===== src/rtl/order_dispatch_if.sv =====
`default_nettype none
// ============================================================================
// Module   : order_dispatch_if
// Brief    : Menu selections in, dispense drives and status pulses out.
// Revision : 1.0
// ============================================================================
interface order_dispatch_if;
  logic [3:0] food;
  logic       food_act;
  logic [3:0] drink;
  logic       drink_act;
  logic [3:0] pay;
  logic       pay_act;
  logic       cancel;
  logic       busy;
  logic [5:0] total;
  logic [1:0] method;
  logic [3:0] serve_food;
  logic [3:0] serve_drink;
  logic       done;
  logic       abort;
  logic       err;

  modport slave (
    input  food, food_act, drink, drink_act, pay, pay_act, cancel,
    output busy, total, method, serve_food, serve_drink, done, abort, err
  );

  modport master (
    output food, food_act, drink, drink_act, pay, pay_act, cancel,
    input  busy, total, method, serve_food, serve_drink, done, abort, err
  );
endinterface
`default_nettype wire


===== src/rtl/order_dispatch.sv =====
`default_nettype none
// ============================================================================
// Module   : order_dispatch
// Brief    : Food/drink order FSM: select, price, pay, then timed dispense.
// Revision : 1.0
// ============================================================================
module order_dispatch #(
  parameter int DISP_CYCLES = 8
) (
  input  wire logic       clk,
  input  wire logic       reset,
  order_dispatch_if.slave bus
);

  typedef enum logic [2:0] {
    IDLE        = 3'd0,
    WAIT_DRINK  = 3'd1,
    WAIT_PAY    = 3'd2,
    SERVE_FOOD  = 3'd3,
    SERVE_DRINK = 3'd4,
    DONE        = 3'd5
  } state_t;

  localparam logic [7:0] c_cnt_load = 8'(DISP_CYCLES - 1);

  function automatic logic [5:0] food_price(input logic [3:0] sel);
    case (sel)
      4'b0001: food_price = 6'd5;
      4'b0010: food_price = 6'd7;
      4'b0100: food_price = 6'd9;
      4'b1000: food_price = 6'd12;
      default: food_price = 6'd0;
    endcase
  endfunction

  function automatic logic [5:0] drink_price(input logic [3:0] sel);
    case (sel)
      4'b0001: drink_price = 6'd2;
      4'b0010: drink_price = 6'd3;
      4'b0100: drink_price = 6'd4;
      4'b1000: drink_price = 6'd6;
      default: drink_price = 6'd0;
    endcase
  endfunction

  state_t     r_state;
  state_t     w_next;
  logic       r_food_d, r_drink_d, r_pay_d, r_primed;
  logic [3:0] r_food, r_drink;
  logic [5:0] r_total;
  logic [1:0] r_method;
  logic [7:0] r_cnt;
  logic       r_err, r_abort;

  logic w_food_edge, w_drink_edge, w_pay_edge;
  logic w_latch_food, w_latch_drink, w_latch_pay, w_clear, w_load_cnt, w_err, w_abort;
  logic [1:0] w_method;

  // r_primed masks the first cycle after reset so a level held high across release is not an edge
  assign w_food_edge  = r_primed & bus.food_act  & ~r_food_d;
  assign w_drink_edge = r_primed & bus.drink_act & ~r_drink_d;
  assign w_pay_edge   = r_primed & bus.pay_act   & ~r_pay_d;

  assign w_method = bus.pay[2] ? 2'd2 : (bus.pay[1] ? 2'd1 : 2'd0);

  always_comb begin
    w_next        = r_state;
    w_latch_food  = 1'b0;
    w_latch_drink = 1'b0;
    w_latch_pay   = 1'b0;
    w_clear       = 1'b0;
    w_load_cnt    = 1'b0;
    w_err         = 1'b0;
    w_abort       = 1'b0;
    case (r_state)
      IDLE: begin
        if (w_food_edge) begin
          if ($onehot(bus.food)) begin
            w_latch_food = 1'b1;
            w_next       = WAIT_DRINK;
          end else begin
            w_err = 1'b1;
          end
        end
      end
      WAIT_DRINK: begin
        if (bus.cancel) begin
          w_abort = 1'b1;
          w_clear = 1'b1;
          w_next  = IDLE;
        end else if (w_drink_edge) begin
          if ($onehot(bus.drink)) begin
            w_latch_drink = 1'b1;
            w_next        = WAIT_PAY;
          end else begin
            w_err = 1'b1;
          end
        end
      end
      WAIT_PAY: begin
        if (bus.cancel) begin
          w_abort = 1'b1;
          w_clear = 1'b1;
          w_next  = IDLE;
        end else if (w_pay_edge) begin
          if (bus.pay == 4'b1000) begin
            w_abort = 1'b1;
            w_clear = 1'b1;
            w_next  = IDLE;
          end else if ($onehot(bus.pay)) begin
            w_latch_pay = 1'b1;
            w_load_cnt  = 1'b1;
            w_next      = SERVE_FOOD;
          end else begin
            w_err = 1'b1;
          end
        end
      end
      SERVE_FOOD: begin
        if (r_cnt == 8'd0) begin
          w_load_cnt = 1'b1;
          w_next     = SERVE_DRINK;
        end
      end
      SERVE_DRINK: begin
        if (r_cnt == 8'd0) w_next = DONE;
      end
      DONE: begin
        w_clear = 1'b1;
        w_next  = IDLE;
      end
      default: w_next = IDLE;
    endcase
  end

  always_ff @(posedge clk or posedge reset) begin
    if (reset) begin
      r_state   <= IDLE;
      r_food_d  <= 1'b0;
      r_drink_d <= 1'b0;
      r_pay_d   <= 1'b0;
      r_primed  <= 1'b0;
      r_food    <= 4'd0;
      r_drink   <= 4'd0;
      r_total   <= 6'd0;
      r_method  <= 2'd0;
      r_cnt     <= 8'd0;
      r_err     <= 1'b0;
      r_abort   <= 1'b0;
    end else begin
      r_state   <= w_next;
      r_food_d  <= bus.food_act;
      r_drink_d <= bus.drink_act;
      r_pay_d   <= bus.pay_act;
      r_primed  <= 1'b1;
      r_err     <= w_err;
      r_abort   <= w_abort;
      if (w_clear) begin
        r_food   <= 4'd0;
        r_drink  <= 4'd0;
        r_total  <= 6'd0;
        r_method <= 2'd0;
      end else begin
        if (w_latch_food) r_food <= bus.food;
        if (w_latch_drink) begin
          r_drink <= bus.drink;
          r_total <= food_price(r_food) + drink_price(bus.drink);
        end
        if (w_latch_pay) r_method <= w_method;
      end
      if (w_load_cnt)
        r_cnt <= c_cnt_load;
      else if ((r_state == SERVE_FOOD || r_state == SERVE_DRINK) && r_cnt != 8'd0)
        r_cnt <= r_cnt - 8'd1;
    end
  end

  assign bus.busy        = (r_state != IDLE);
  assign bus.total       = r_total;
  assign bus.method      = r_method;
  assign bus.serve_food  = (r_state == SERVE_FOOD)  ? r_food  : 4'd0;
  assign bus.serve_drink = (r_state == SERVE_DRINK) ? r_drink : 4'd0;
  assign bus.done        = (r_state == DONE);
  assign bus.abort       = r_abort;
  assign bus.err         = r_err;

endmodule
`default_nettype wire


===== src/flat_wrapper.sv =====
// flat-port wrapper written by rule: the top's interface ports become plain ports
module order_dispatch_flat 
#(
  parameter int DISP_CYCLES = 8
)
  (clk, reset, bus_food, bus_food_act, bus_drink, bus_drink_act, bus_pay, bus_pay_act, bus_cancel, bus_busy, bus_total, bus_method, bus_serve_food, bus_serve_drink, bus_done, bus_abort, bus_err);
  order_dispatch_if bus_i ();
  input  wire logic clk;
  input  wire logic reset;
  input wire logic [$bits(bus_i.food)-1:0] bus_food;
  input wire logic [$bits(bus_i.food_act)-1:0] bus_food_act;
  input wire logic [$bits(bus_i.drink)-1:0] bus_drink;
  input wire logic [$bits(bus_i.drink_act)-1:0] bus_drink_act;
  input wire logic [$bits(bus_i.pay)-1:0] bus_pay;
  input wire logic [$bits(bus_i.pay_act)-1:0] bus_pay_act;
  input wire logic [$bits(bus_i.cancel)-1:0] bus_cancel;
  output wire logic [$bits(bus_i.busy)-1:0] bus_busy;
  output wire logic [$bits(bus_i.total)-1:0] bus_total;
  output wire logic [$bits(bus_i.method)-1:0] bus_method;
  output wire logic [$bits(bus_i.serve_food)-1:0] bus_serve_food;
  output wire logic [$bits(bus_i.serve_drink)-1:0] bus_serve_drink;
  output wire logic [$bits(bus_i.done)-1:0] bus_done;
  output wire logic [$bits(bus_i.abort)-1:0] bus_abort;
  output wire logic [$bits(bus_i.err)-1:0] bus_err;
  assign bus_i.food = bus_food;
  assign bus_i.food_act = bus_food_act;
  assign bus_i.drink = bus_drink;
  assign bus_i.drink_act = bus_drink_act;
  assign bus_i.pay = bus_pay;
  assign bus_i.pay_act = bus_pay_act;
  assign bus_i.cancel = bus_cancel;
  assign bus_busy = bus_i.busy;
  assign bus_total = bus_i.total;
  assign bus_method = bus_i.method;
  assign bus_serve_food = bus_i.serve_food;
  assign bus_serve_drink = bus_i.serve_drink;
  assign bus_done = bus_i.done;
  assign bus_abort = bus_i.abort;
  assign bus_err = bus_i.err;
  order_dispatch #(.DISP_CYCLES(DISP_CYCLES)) u_core (.clk(clk), .reset(reset), .bus(bus_i));
endmodule

===== config.mk =====
export PLATFORM = ihp-sg13g2
export DESIGN_NAME = order_dispatch_flat
export DESIGN_NICKNAME = d
export VERILOG_FILES = /design/src/rtl/order_dispatch_if.sv /design/src/rtl/order_dispatch.sv /design/src/flat_wrapper.sv
export SDC_FILE = /design/constraint.sdc
export NUM_CORES = 1
export LEC_CHECK = 0
export BUFFER_PORTS_ARGS = -buffer_cell sg13g2_buf_2
export CAP_MARGIN = 5
export CORE_UTILIZATION = 40
export DETAILED_ROUTE_END_ITERATION = 10
export SLEW_MARGIN = 0
export SYNTH_ARGS = -nofsm -noshare
export SYNTH_HDL_FRONTEND = slang
export SYNTH_SLANG_ARGS = --single-unit

===== constraint.sdc =====
create_clock -name clk -period 2.1 [get_ports clk]
set_clock_uncertainty 0.1 [all_clocks]
set_input_delay 0.42 -clock clk [delete_from_list [all_inputs] [get_ports clk]]
set_output_delay 0.42 -clock clk [all_outputs]
set_load 0.02 [all_outputs]

==> flow_summary_export.csv, run 1 <==
group,metric,value,unit
drt,vias,1602,
critical_path,r2r_slack,0.74,ns
sta,relSlewSlack,89.2,%
drt,first_pass_iters,4,
yosys,synthesis.nets,238,
yosys,syn_avg_cell_area,15.4,um2
clock_tree,worstSkewPairLatency,0.22,ns
die,die_w,127,um
power_and_ir_drop,power_density,447,nW/um2
critical_path,required,1.58,ns
critical_path,crit_start,"u_core.r_state[0]",
placed_design,post-dp-hpwl,4770,um
power_and_ir_drop,p_clk_share,16.7,%
worst_hold_path,hp-start,"u_core.r_drink[0]",
die,ioPinCount,38,
critical_path,slowest_stage,"dfrbpq_1",
power_and_ir_drop,power.share.combinational,24.4,%
clock_tree,numCtsBuffers,9,
worst_hold_path,hold_path_class,"reg -> reg",
power_and_ir_drop,power.switching,0.435,mW
yosys,yosys.area.top_type,"dfrbpq_1",
clock_tree,cts_hold_buffers,0,
clock_tree,h-tree-depth,3,
critical_path,cp.arrival,1.06,ns
sta,drv_fanout,0,
yosys,synth_cell_types,33,
die,taps,0,
drt,drt_wl_total,5990,um
clock_tree,root_buffer,"buf_4",
sta,fin_crit_sh,75.3,%
die,std_cell_rows,23,
grt,grt_max_degree,9,
sta,period_minus_slack,1.58,ns
sta,fin_ws,0.519,ns
clock_tree,cts_setup_buffers,0,
yosys,yosysSeqAreaShare,46.3,%
yosys,ys_ff_latch,32,
sta,fmax,632,MHz
drt,route.detailed.drc,0,
power_and_ir_drop,irDropWorstVdd,5.84,mV
power_and_ir_drop,finalPower,1.74,mW
run,cap_violations,0,
die,fp.dieH,127,um
power_and_ir_drop,switching_share,25.0,%
finish,fill_cells,495,
drt,wl_per_cell,22.0,um
grt,antenna_found_initial,0,
finish,seq_area,1570,um2
critical_path,endpoint_kind,"primary output",
placed_design,portBuffers,36,
finish,drive_gt1_share,19.0,%
finish,area_growth,15.0,%
critical_path,crit_chain,"or2_1 -> nor2_1 -> and2_1 -> buf_2",
yosys,netlist_area,3380,um2
grt,grt_pass1_wl,9600,um
power_and_ir_drop,seqPwrFrac,58.9,%
clock_tree,cts_tree,"done",
finish,fin_area,3890,um2
critical_path,crit_type,"reg -> out",
placed_design,place_area,3760,um2
grt,grt-ovfl-total,0,
yosys,synth_cells,220,
power_and_ir_drop,leakage,269,nW
finish,antennaDiodeCount,0,
grt,grt_pass1_vias,1667,
clock_tree,clk_path_buf_depth,2,
drt,ant_nets,0,
placed_design,dp_slack,0.479,ns
die,core_area,7970,um2
die,die_area,16100,um2
finish,layout.nets,293,
grt,grt_use_total,5.40,%
critical_path,r2r-start,"u_core.r_cnt[0]",
critical_path,slowest_delay,0.23,ns
yosys,yosys-top-cells-area,"dfrbpq_1, o21ai_1, nand3_1, nor2_1, xnor2_1",
clock_tree,cts_sinks,32,
sta,setup_viol,0,
die,floorplan.initialDensity,42.5,%
sta,hold_violations,0,
yosys,synth_top_area_share,46.3,%
sta,tightestPinTransition,0.272,ns
sta,finalSetupTns,0,ns
outcome,status,"finished, final reports clean",
critical_path,path_max_fanout,8,
critical_path,cp-start-kind,"flip-flop",
clock_tree,ctsResizeCount,0,
drt,first_iter_violations,50,
drt,vias_per_cell,5.87,
sta,final_max_slew_viol_count,0,
finish,multi_input_area,1680,um2
placed_design,gp_congestion,0.515,
power_and_ir_drop,internal_power,1.30,mW
sta,rsz0062_at_grt,"false",
clock_tree,clkTransAtPathRegs,0.04,ns
yosys,dominantRegCellSynth,"dfrbpq_1",
yosys,yosys_warnings,1,
==> cells in the mapped netlist (3+ instances only) <==
cell	count
o21ai_1	22
buf_2	4
a21o_1	4
or2_1	6
nor2b_1	6
nand2b_1	10
and2_1	10
a21oi_1	12
nand3b_1	5
nor4_1	5
nand3_1	20
dfrbpq_1	32
mux2_1	4
inv_1	15
xor2_1	3
nand2_1	11
nor2_1	18
or3_1	4
nor3_1	5
xnor2_1	8
==> sequential cells by signal, indices dropped and copies added (netlist names), 2 cells and up <==
register / count
u_core.r_cnt: 8
u_core.r_state: 3
u_core.bus.method: 2
u_core.r_food: 4
u_core.r_drink: 4
u_core.bus.total: 5
==> cell families (layout without fill, tap and decap cells) <==
family / Yosys count / after routing / synth area share, %
AOI/OAI and AO/OA: 41 / 41 / 11.7
xor gates and xnor gates: 11 / 11 / 4.72
buffers and inverters: 20 / 73 / 3.70
DFF: 32 / 32 / 46.3
muxes: 5 / 5 / 2.73
other: 2 / 2 / 0.429
and+or+nand+nor: 109 / 109 / 30.4
==> critical path: cells and delay by family (launching register included) <==
kind          cells  cell delay (ns)
simple gates      3             0.51
flops             1             0.23
buf+inv           1             0.10
==> power by group through the flow <==
stage	logic [mW]	clock network, mW	registers (mW)
floorplan	0.320	0	1.02
global placement	0.422	0	1.03
detailed placement	0.427	0	1.03
CTS	0.429	0.301	1.02
global route	0.476	0.330	1.03
finish	0.423	0.291	1.02
==> stage by stage <==
stage                     util, %  std cells  hold WS [ns]
after detailed placement     47.2        264         0.183
after global routing         48.8        273         0.171
after global placement       47.2        264         0.178
after floorplan                 -        220         0.166
after CTS                    48.8        273         0.187
final                        48.8        273         0.193
==> cell usage in the layout (no fill, tap or decap), types with 8 or more instances in the layout <==
| cell | synthesis | layout |
|---|---|---|
| a21oi_1 | 12 | 12 |
| inv_1 | 15 | 15 |
| nor2_1 | 18 | 18 |
| nand3_1 | 20 | 20 |
| buf_1 | 1 | 13 |
| buf_4 | 0 | 9 |
| dfrbpq_1 | 32 | 32 |
| nand2b_1 | 10 | 10 |
| buf_2 | 4 | 36 |
| xnor2_1 | 8 | 8 |
| nand2_1 | 11 | 11 |
| and2_1 | 10 | 10 |
| o21ai_1 | 22 | 22 |
==> layer usage <==
| metal | wire length [um] | GRT usage (%) | up-vias |
|---|---|---|---|
| Metal1 | - | - | 883 |
| Metal4 | 34 | 0 | 0 |
| Metal3 | 2500 | 8.39 | 14 |
| Metal2 | 3460 | 13.9 | 705 |
| Metal5 | 0 | 0 | - |
==> worst paths after layout <==
check,to,depth (start not counted)
min reg2reg,u_core.r_drink[0],2
max reg2reg,u_core.r_state[0],5
max in group asynchronous,u_core.r_food_d,4
max,bus_serve_drink[1],4
min,u_core.r_drink[0],2
min in group asynchronous,u_core.r_cnt[3],2
==> cell type report <==
class,instances,area share [%]
Timing Repair Buffer,49,10.8
Sequential cell,32,40.3
Inverter,15,2.10
Clock buffer,9,3.36
Tie cell,2,0.373
Multi-Input combinational cell,166,43.1
Note: power is estimated with default switching activity, not from simulation.
==> run 2, diff against run 1 <==
==> constraint.sdc (replaced) <==
create_clock -name clk -period 1.6 [get_ports clk]
set_clock_uncertainty 0.1 [all_clocks]
set_input_delay 0.32 -clock clk [delete_from_list [all_inputs] [get_ports clk]]
set_output_delay 0.32 -clock clk [all_outputs]
set_load 0.02 [all_outputs]
==> run 2 against run 1 <==
  * Critical path depth unchanged
  * First-iteration DRC count increased by 10%
  * Wire length increased by 1.1%
  * Clock power increased by 31%
  * Largest power group unchanged
  * Highest routed layer is now Metal5
==> flow_summary_export.csv, run 2 (synthesis results as in run 1) <==
group,metric,value,unit
sta,fin_crit_sh,92.4,%
critical_path,r2r_slack,0.23,ns
worst_hold_path,holdPathStages,1,
sta,hold_ws,0.0893,ns
finish,area_growth,15.2,%
finish,largest_register_ffs,8,
die,die_area,16100,um2
grt,grt-ovfl-total,0,
grt,grt_max_degree,9,
clock_tree,ctsResizeCount,0,
critical_path,slowest_delay,0.23,ns
critical_path,crit_buf_inv,1,
finish,final_common_cell,"buf_2",
critical_path,cpLargestDelayFamily,"simple AND/OR/NAND/NOR gates",
critical_path,slowest_stage,"dfrbpq_1",
critical_path,path_max_fanout,7,
sta,rsz0062_at_grt,"false",
critical_path,cp.arrival,1.06,ns
sta,final_max_slew_viol_count,0,
critical_path,r2r-start,"u_core.r_cnt[0]",
sta,fmax,677,MHz
grt,grt_pass1_vias,1635,
placed_design,dp_slack,0.140,ns
die,std_cell_rows,23,
sta,tightestPinTransition,0.257,ns
drt,route.detailed.drc,0,
power_and_ir_drop,leakage,267,nW
sta,relSlewSlack,89.7,%
drt,first_iter_violations,55,
worst_hold_path,hp-start,"bus_pay_act",
power_and_ir_drop,internal_power,1.71,mW
sta,fin_ws,0.122,ns
clock_tree,clkTransAtPathRegs,0.04,ns
grt,antenna_found_initial,0,
finish,fin_area,3900,um2
clock_tree,h-tree-depth,3,
power_and_ir_drop,irDropWorstVdd,9.09,mV
die,die_w,127,um
clock_tree,clk_path_buf_depth,2,
critical_path,endpoint_kind,"primary output",
die,core_area,7970,um2
outcome,status,"finished, final reports clean",
power_and_ir_drop,power_density,587,nW/um2
critical_path,reg2reg_depth,5,
drt,vias_per_cell,5.80,
finish,antennaDiodeCount,0,
finish,final_cells,274,
run,cap_violations,0,
sta,drv_fanout,0,
die,fp.dieH,127,um
power_and_ir_drop,p_clk_share,16.7,%
die,floorplan.initialDensity,42.5,%
power_and_ir_drop,power.share.combinational,24.5,%
power_and_ir_drop,power.switching,0.575,mW
drt,vias,1590,
finish,regMostFlops,"u_core.r_cnt",
clock_tree,numCtsBuffers,9,
placed_design,place_inst,265,
critical_path,r2r_end,"u_core.r_state[0]",
drt,drt_wl_total,6060,um
clock_tree,cts_hold_buffers,0,
die,taps,0,
die,ioPinCount,38,
clock_tree,root_buffer,"buf_4",
grt,grt_pass1_wl,9830,um
power_and_ir_drop,seqPwrFrac,58.8,%
power_and_ir_drop,switching_share,25.1,%
critical_path,cp-start-kind,"flip-flop",
placed_design,gp_congestion,0.530,
sta,setup_viol,0,
finish,drive_gt1_share,19.0,%
drt,wl_per_cell,22.1,um
critical_path,crit_chain,"or2_1 -> nor2_1 -> and2_1 -> buf_2",
worst_hold_path,hold_path_class,"in -> reg",
drt,ant_nets,0,
finish,mostFrequentLayoutCells,"buf_2, dfrbpq_1, o21ai_1",
critical_path,crit_type,"reg -> out",
clock_tree,worstSkewPairLatency,0.22,ns
placed_design,portBuffers,36,
worst_hold_path,hold_end,"u_core.r_pay_d",
critical_path,required,1.18,ns
placed_design,place_area,3770,um2
finish,layout.nets,294,
clock_tree,cts_tree,"done",
placed_design,post-dp-hpwl,4890,um
sta,hold_violations,0,
sta,period_minus_slack,1.48,ns
clock_tree,cts_sinks,32,
clock_tree,cts_setup_buffers,0,
grt,grt_use_total,5.49,%
drt,first_pass_iters,4,
sta,finalSetupTns,0,ns
## run 2: cell types whose count changed in the layout (fill, tap and decap cells not counted), sizes merged
| cell | before | now |
|---|---|---|
| buf | 58 | 59 |
## run 2: power groups by stage
stage / clock network, mW / logic, mW / registers [mW]
after CTS: 0.389 / 0.563 / 1.35
final: 0.382 / 0.561 / 1.35
after detailed placement: 0 / 0.562 / 1.36
after global routing: 0.428 / 0.623 / 1.37
after global placement: 0 / 0.557 / 1.36
after floorplan: 0 / 0.420 / 1.34
## run 2: layout make-up
class,count,area [um2]
Fill cell,497,4070
Inverter,15,81.6
Sequential cell,32,1570
Timing Repair Buffer,50,428
Tie cell,2,14.5
Multi-Input combinational cell,166,1680
Clock buffer,9,131
## run 2: worst max path at each step
| stage | from | depth (start not counted) | to |
|---|---|---|---|
| finish | u_core.r_state[1] | 4 | bus_serve_drink[1] |
| floorplan | bus_drink[3] | 6 | u_core.r_state[0] |
| detailed placement | bus_pay_act | 8 | u_core.bus.total[4] |
| global route | u_core.r_state[1] | 4 | bus_serve_drink[0] |
| global placement | bus_pay[2] | 7 | u_core.r_state[0] |
| CTS | u_core.r_state[0] | 4 | bus_serve_drink[1] |
## run 2: routing by layer
layer   track usage (%)  wire length (um)
Metal2             13.5              3460
Metal3             9.01              2540
Metal4                0                11
Metal5                0                40
## run 2: worst register-to-register path: cells and delay by family, from the launching register on
family | cells | stage delay [ns]
mux | 1 | 0.20
simple gates | 4 | 0.72
flops | 1 | 0.24
## run 2: metrics by stage
step,power (mW),util (%)
after floorplan,1.76,-
after global placement,1.92,47.3
after detailed placement,1.92,47.3
after CTS,2.30,48.9
after global routing,2.42,48.9
final,2.29,48.9
==> run 3, diff against run 2 <==
--- a/config.mk
+++ b/config.mk
@@ -6,8 +6,10 @@
 export NUM_CORES = 1
 export LEC_CHECK = 0
 export BUFFER_PORTS_ARGS = -buffer_cell sg13g2_buf_2
-export CAP_MARGIN = 5
+export CAP_MARGIN = 20
+export CORE_MARGIN = 22
 export CORE_UTILIZATION = 40
+export CTS_CLUSTER_SIZE = 5
 export DETAILED_ROUTE_END_ITERATION = 10
 export SLEW_MARGIN = 0
 export SYNTH_ARGS = -nofsm -noshare
==> run 3 against run 2 <==
  * Combinational power is essentially flat
  * Die area is 15% higher
  * Core utilization is 2.0 points lower
  * Hold slack improved by 0.0016 ns
  * Maximum frequency grew 2.3%
  * Wire length is 1.0% higher
  * Setup slack better by 0.033 ns
  * First-iteration DRC count is 42% higher
  * Sequential power is essentially flat
  * Largest power group unchanged
==> flow_summary_export.csv, run 3 (synthesis results as in run 1) <==
group,metric,value,unit
outcome,status,"finished, final reports clean",
die,die_w,136,um
power_and_ir_drop,finalPower,2.30,mW
critical_path,endpoint_kind,"primary output",
sta,fin_ws,0.155,ns
finish,mostFrequentLayoutCells,"buf_2, dfrbpq_1, o21ai_1",
finish,largest_register_ffs,8,
critical_path,reg2reg_depth,5,
worst_hold_path,holdPathStages,1,
grt,grt_busiest_layer,"Metal2",
critical_path,r2r_slack,0.24,ns
drt,vias,1578,
finish,regMostFlops,"u_core.r_cnt",
critical_path,cp.arrival,1.02,ns
grt,grt_use_total,4.92,%
critical_path,r2r_end,"u_core.r_state[0]",
drt,vias_per_cell,5.78,
run,cap_violations,0,
placed_design,dp_slack,0.126,ns
sta,final_max_slew_viol_count,0,
finish,fin_area,3900,um2
grt,grt_pass1_wl,9760,um
sta,tightestPinTransition,0.275,ns
clock_tree,cts_setup_buffers,0,
sta,fin_crit_sh,90.3,%
sta,hold_violations,0,
die,core_area,8320,um2
clock_tree,cts_hold_buffers,0,
sta,period_minus_slack,1.44,ns
worst_hold_path,hold_end,"u_core.r_pay_d",
finish,area_growth,15.3,%
critical_path,cp-start-kind,"flip-flop",
grt,use_metal4,0,%
grt,metal2_usage,13.4,%
finish,drive_gt1_share,19.8,%
grt,grt-ovfl-total,0,
grt,grt_max_degree,9,
drt,drt_wl_total,6120,um
placed_design,portBuffers,36,
finish,seq_area,1570,um2
clock_tree,cts_sinks,32,
power_and_ir_drop,leakage,294,nW
sta,drv_fanout,0,
critical_path,required,1.18,ns
clock_tree,clk_path_buf_depth,2,
clock_tree,clkTransAtPathRegs,0.04,ns
die,floorplan.initialDensity,40.7,%
die,std_cell_rows,24,
drt,wl_per_cell,22.4,um
sta,setup_viol,0,
finish,fin_util,46.9,%
die,fp.dieH,136,um
die,die_area,18500,um2
clock_tree,numCtsBuffers,9,
sta,rsz0062_at_grt,"false",
critical_path,crit_type,"reg -> out",
clock_tree,ctsResizeCount,0,
drt,first_iter_violations,78,
power_and_ir_drop,irDropWorstVdd,5.22,mV
finish,fill_cells,506,
clock_tree,cts_tree,"done",
placed_design,place_area,3770,um2
finish,antennaDiodeCount,0,
drt,ant_nets,0,
drt,first_pass_iters,4,
placed_design,post-dp-hpwl,4850,um
grt,antenna_found_initial,0,
worst_hold_path,hold_path_class,"in -> reg",
finish,multi_input_area,1680,um2
finish,final_common_cell,"buf_2",
clock_tree,root_buffer,"buf_4",
critical_path,path_max_fanout,8,
sta,relSlewSlack,89.0,%
sta,fmax,692,MHz
power_and_ir_drop,power_density,589,nW/um2
die,ioPinCount,38,
clock_tree,h-tree-depth,3,
grt,grt_use_metal3,7.11,%
worst_hold_path,hp-start,"bus_pay_act",
critical_path,r2r-start,"u_core.r_cnt[0]",
grt,grt_pass1_vias,1615,
die,taps,0,
sta,finalSetupTns,0,ns
finish,layout.nets,293,
placed_design,gp_congestion,0.495,
drt,route.detailed.drc,0,
clock_tree,worstSkewPairLatency,0.22,ns
==> run 3: report_power, final <==
group | internal, mW | total [mW] | switching [mW]
sequential | 1.25 | 1.35 | 0.0932
clock | 0.205 | 0.384 | 0.179
combinational | 0.259 | 0.564 | 0.305
total | 1.72 | 2.30 | 0.577
==> run 3: area by class of cell <==
class | count | area share [%]
multi-input cells | 166 | 43.0
inverters | 15 | 2.09
flip-flops and latches | 32 | 40.2
tie cells | 2 | 0.372
clock buffers | 9 | 3.35
repair buffers | 49 | 11.0
==> run 3: per-layer routing <==
layer / routed length, um / up-vias
Metal1: - / 884
Metal2: 3640 / 670
Metal3: 2420 / 17
Metal4: 38 / 7
Metal5: 14 / -
==> run 3: critical path, cell delays in order (launching register included) <==
cell and delay [ns]:
dfrbpq_1 0.23, or2_1 0.15, nor2_1 0.19, and2_1 0.14, buf_2 0.10
==> run 3: worst max-delay path by stage <==
stage | from | to | slack, ns | cells after the start
floorplan | bus_drink[3] | u_core.r_state[0] | 0.28 | 6
global placement | bus_pay[2] | u_core.r_state[0] | 0.15 | 7
detailed placement | bus_pay[2] | u_core.r_state[0] | 0.13 | 7
CTS | u_core.r_state[1] | bus_serve_drink[3] | 0.12 | 4
global route | u_core.r_state[1] | bus_serve_drink[3] | 0.03 | 4
finish | u_core.r_state[0] | bus_serve_drink[1] | 0.16 | 4
==> run 3: stage by stage <==
stage / instances / hold slack [ns]
after floorplan: 220 / 0.166
after global placement: 264 / 0.177
after detailed placement: 264 / 0.180
after CTS: 273 / 0.0779
after global routing: 273 / 0.0708
final: 273 / 0.0909
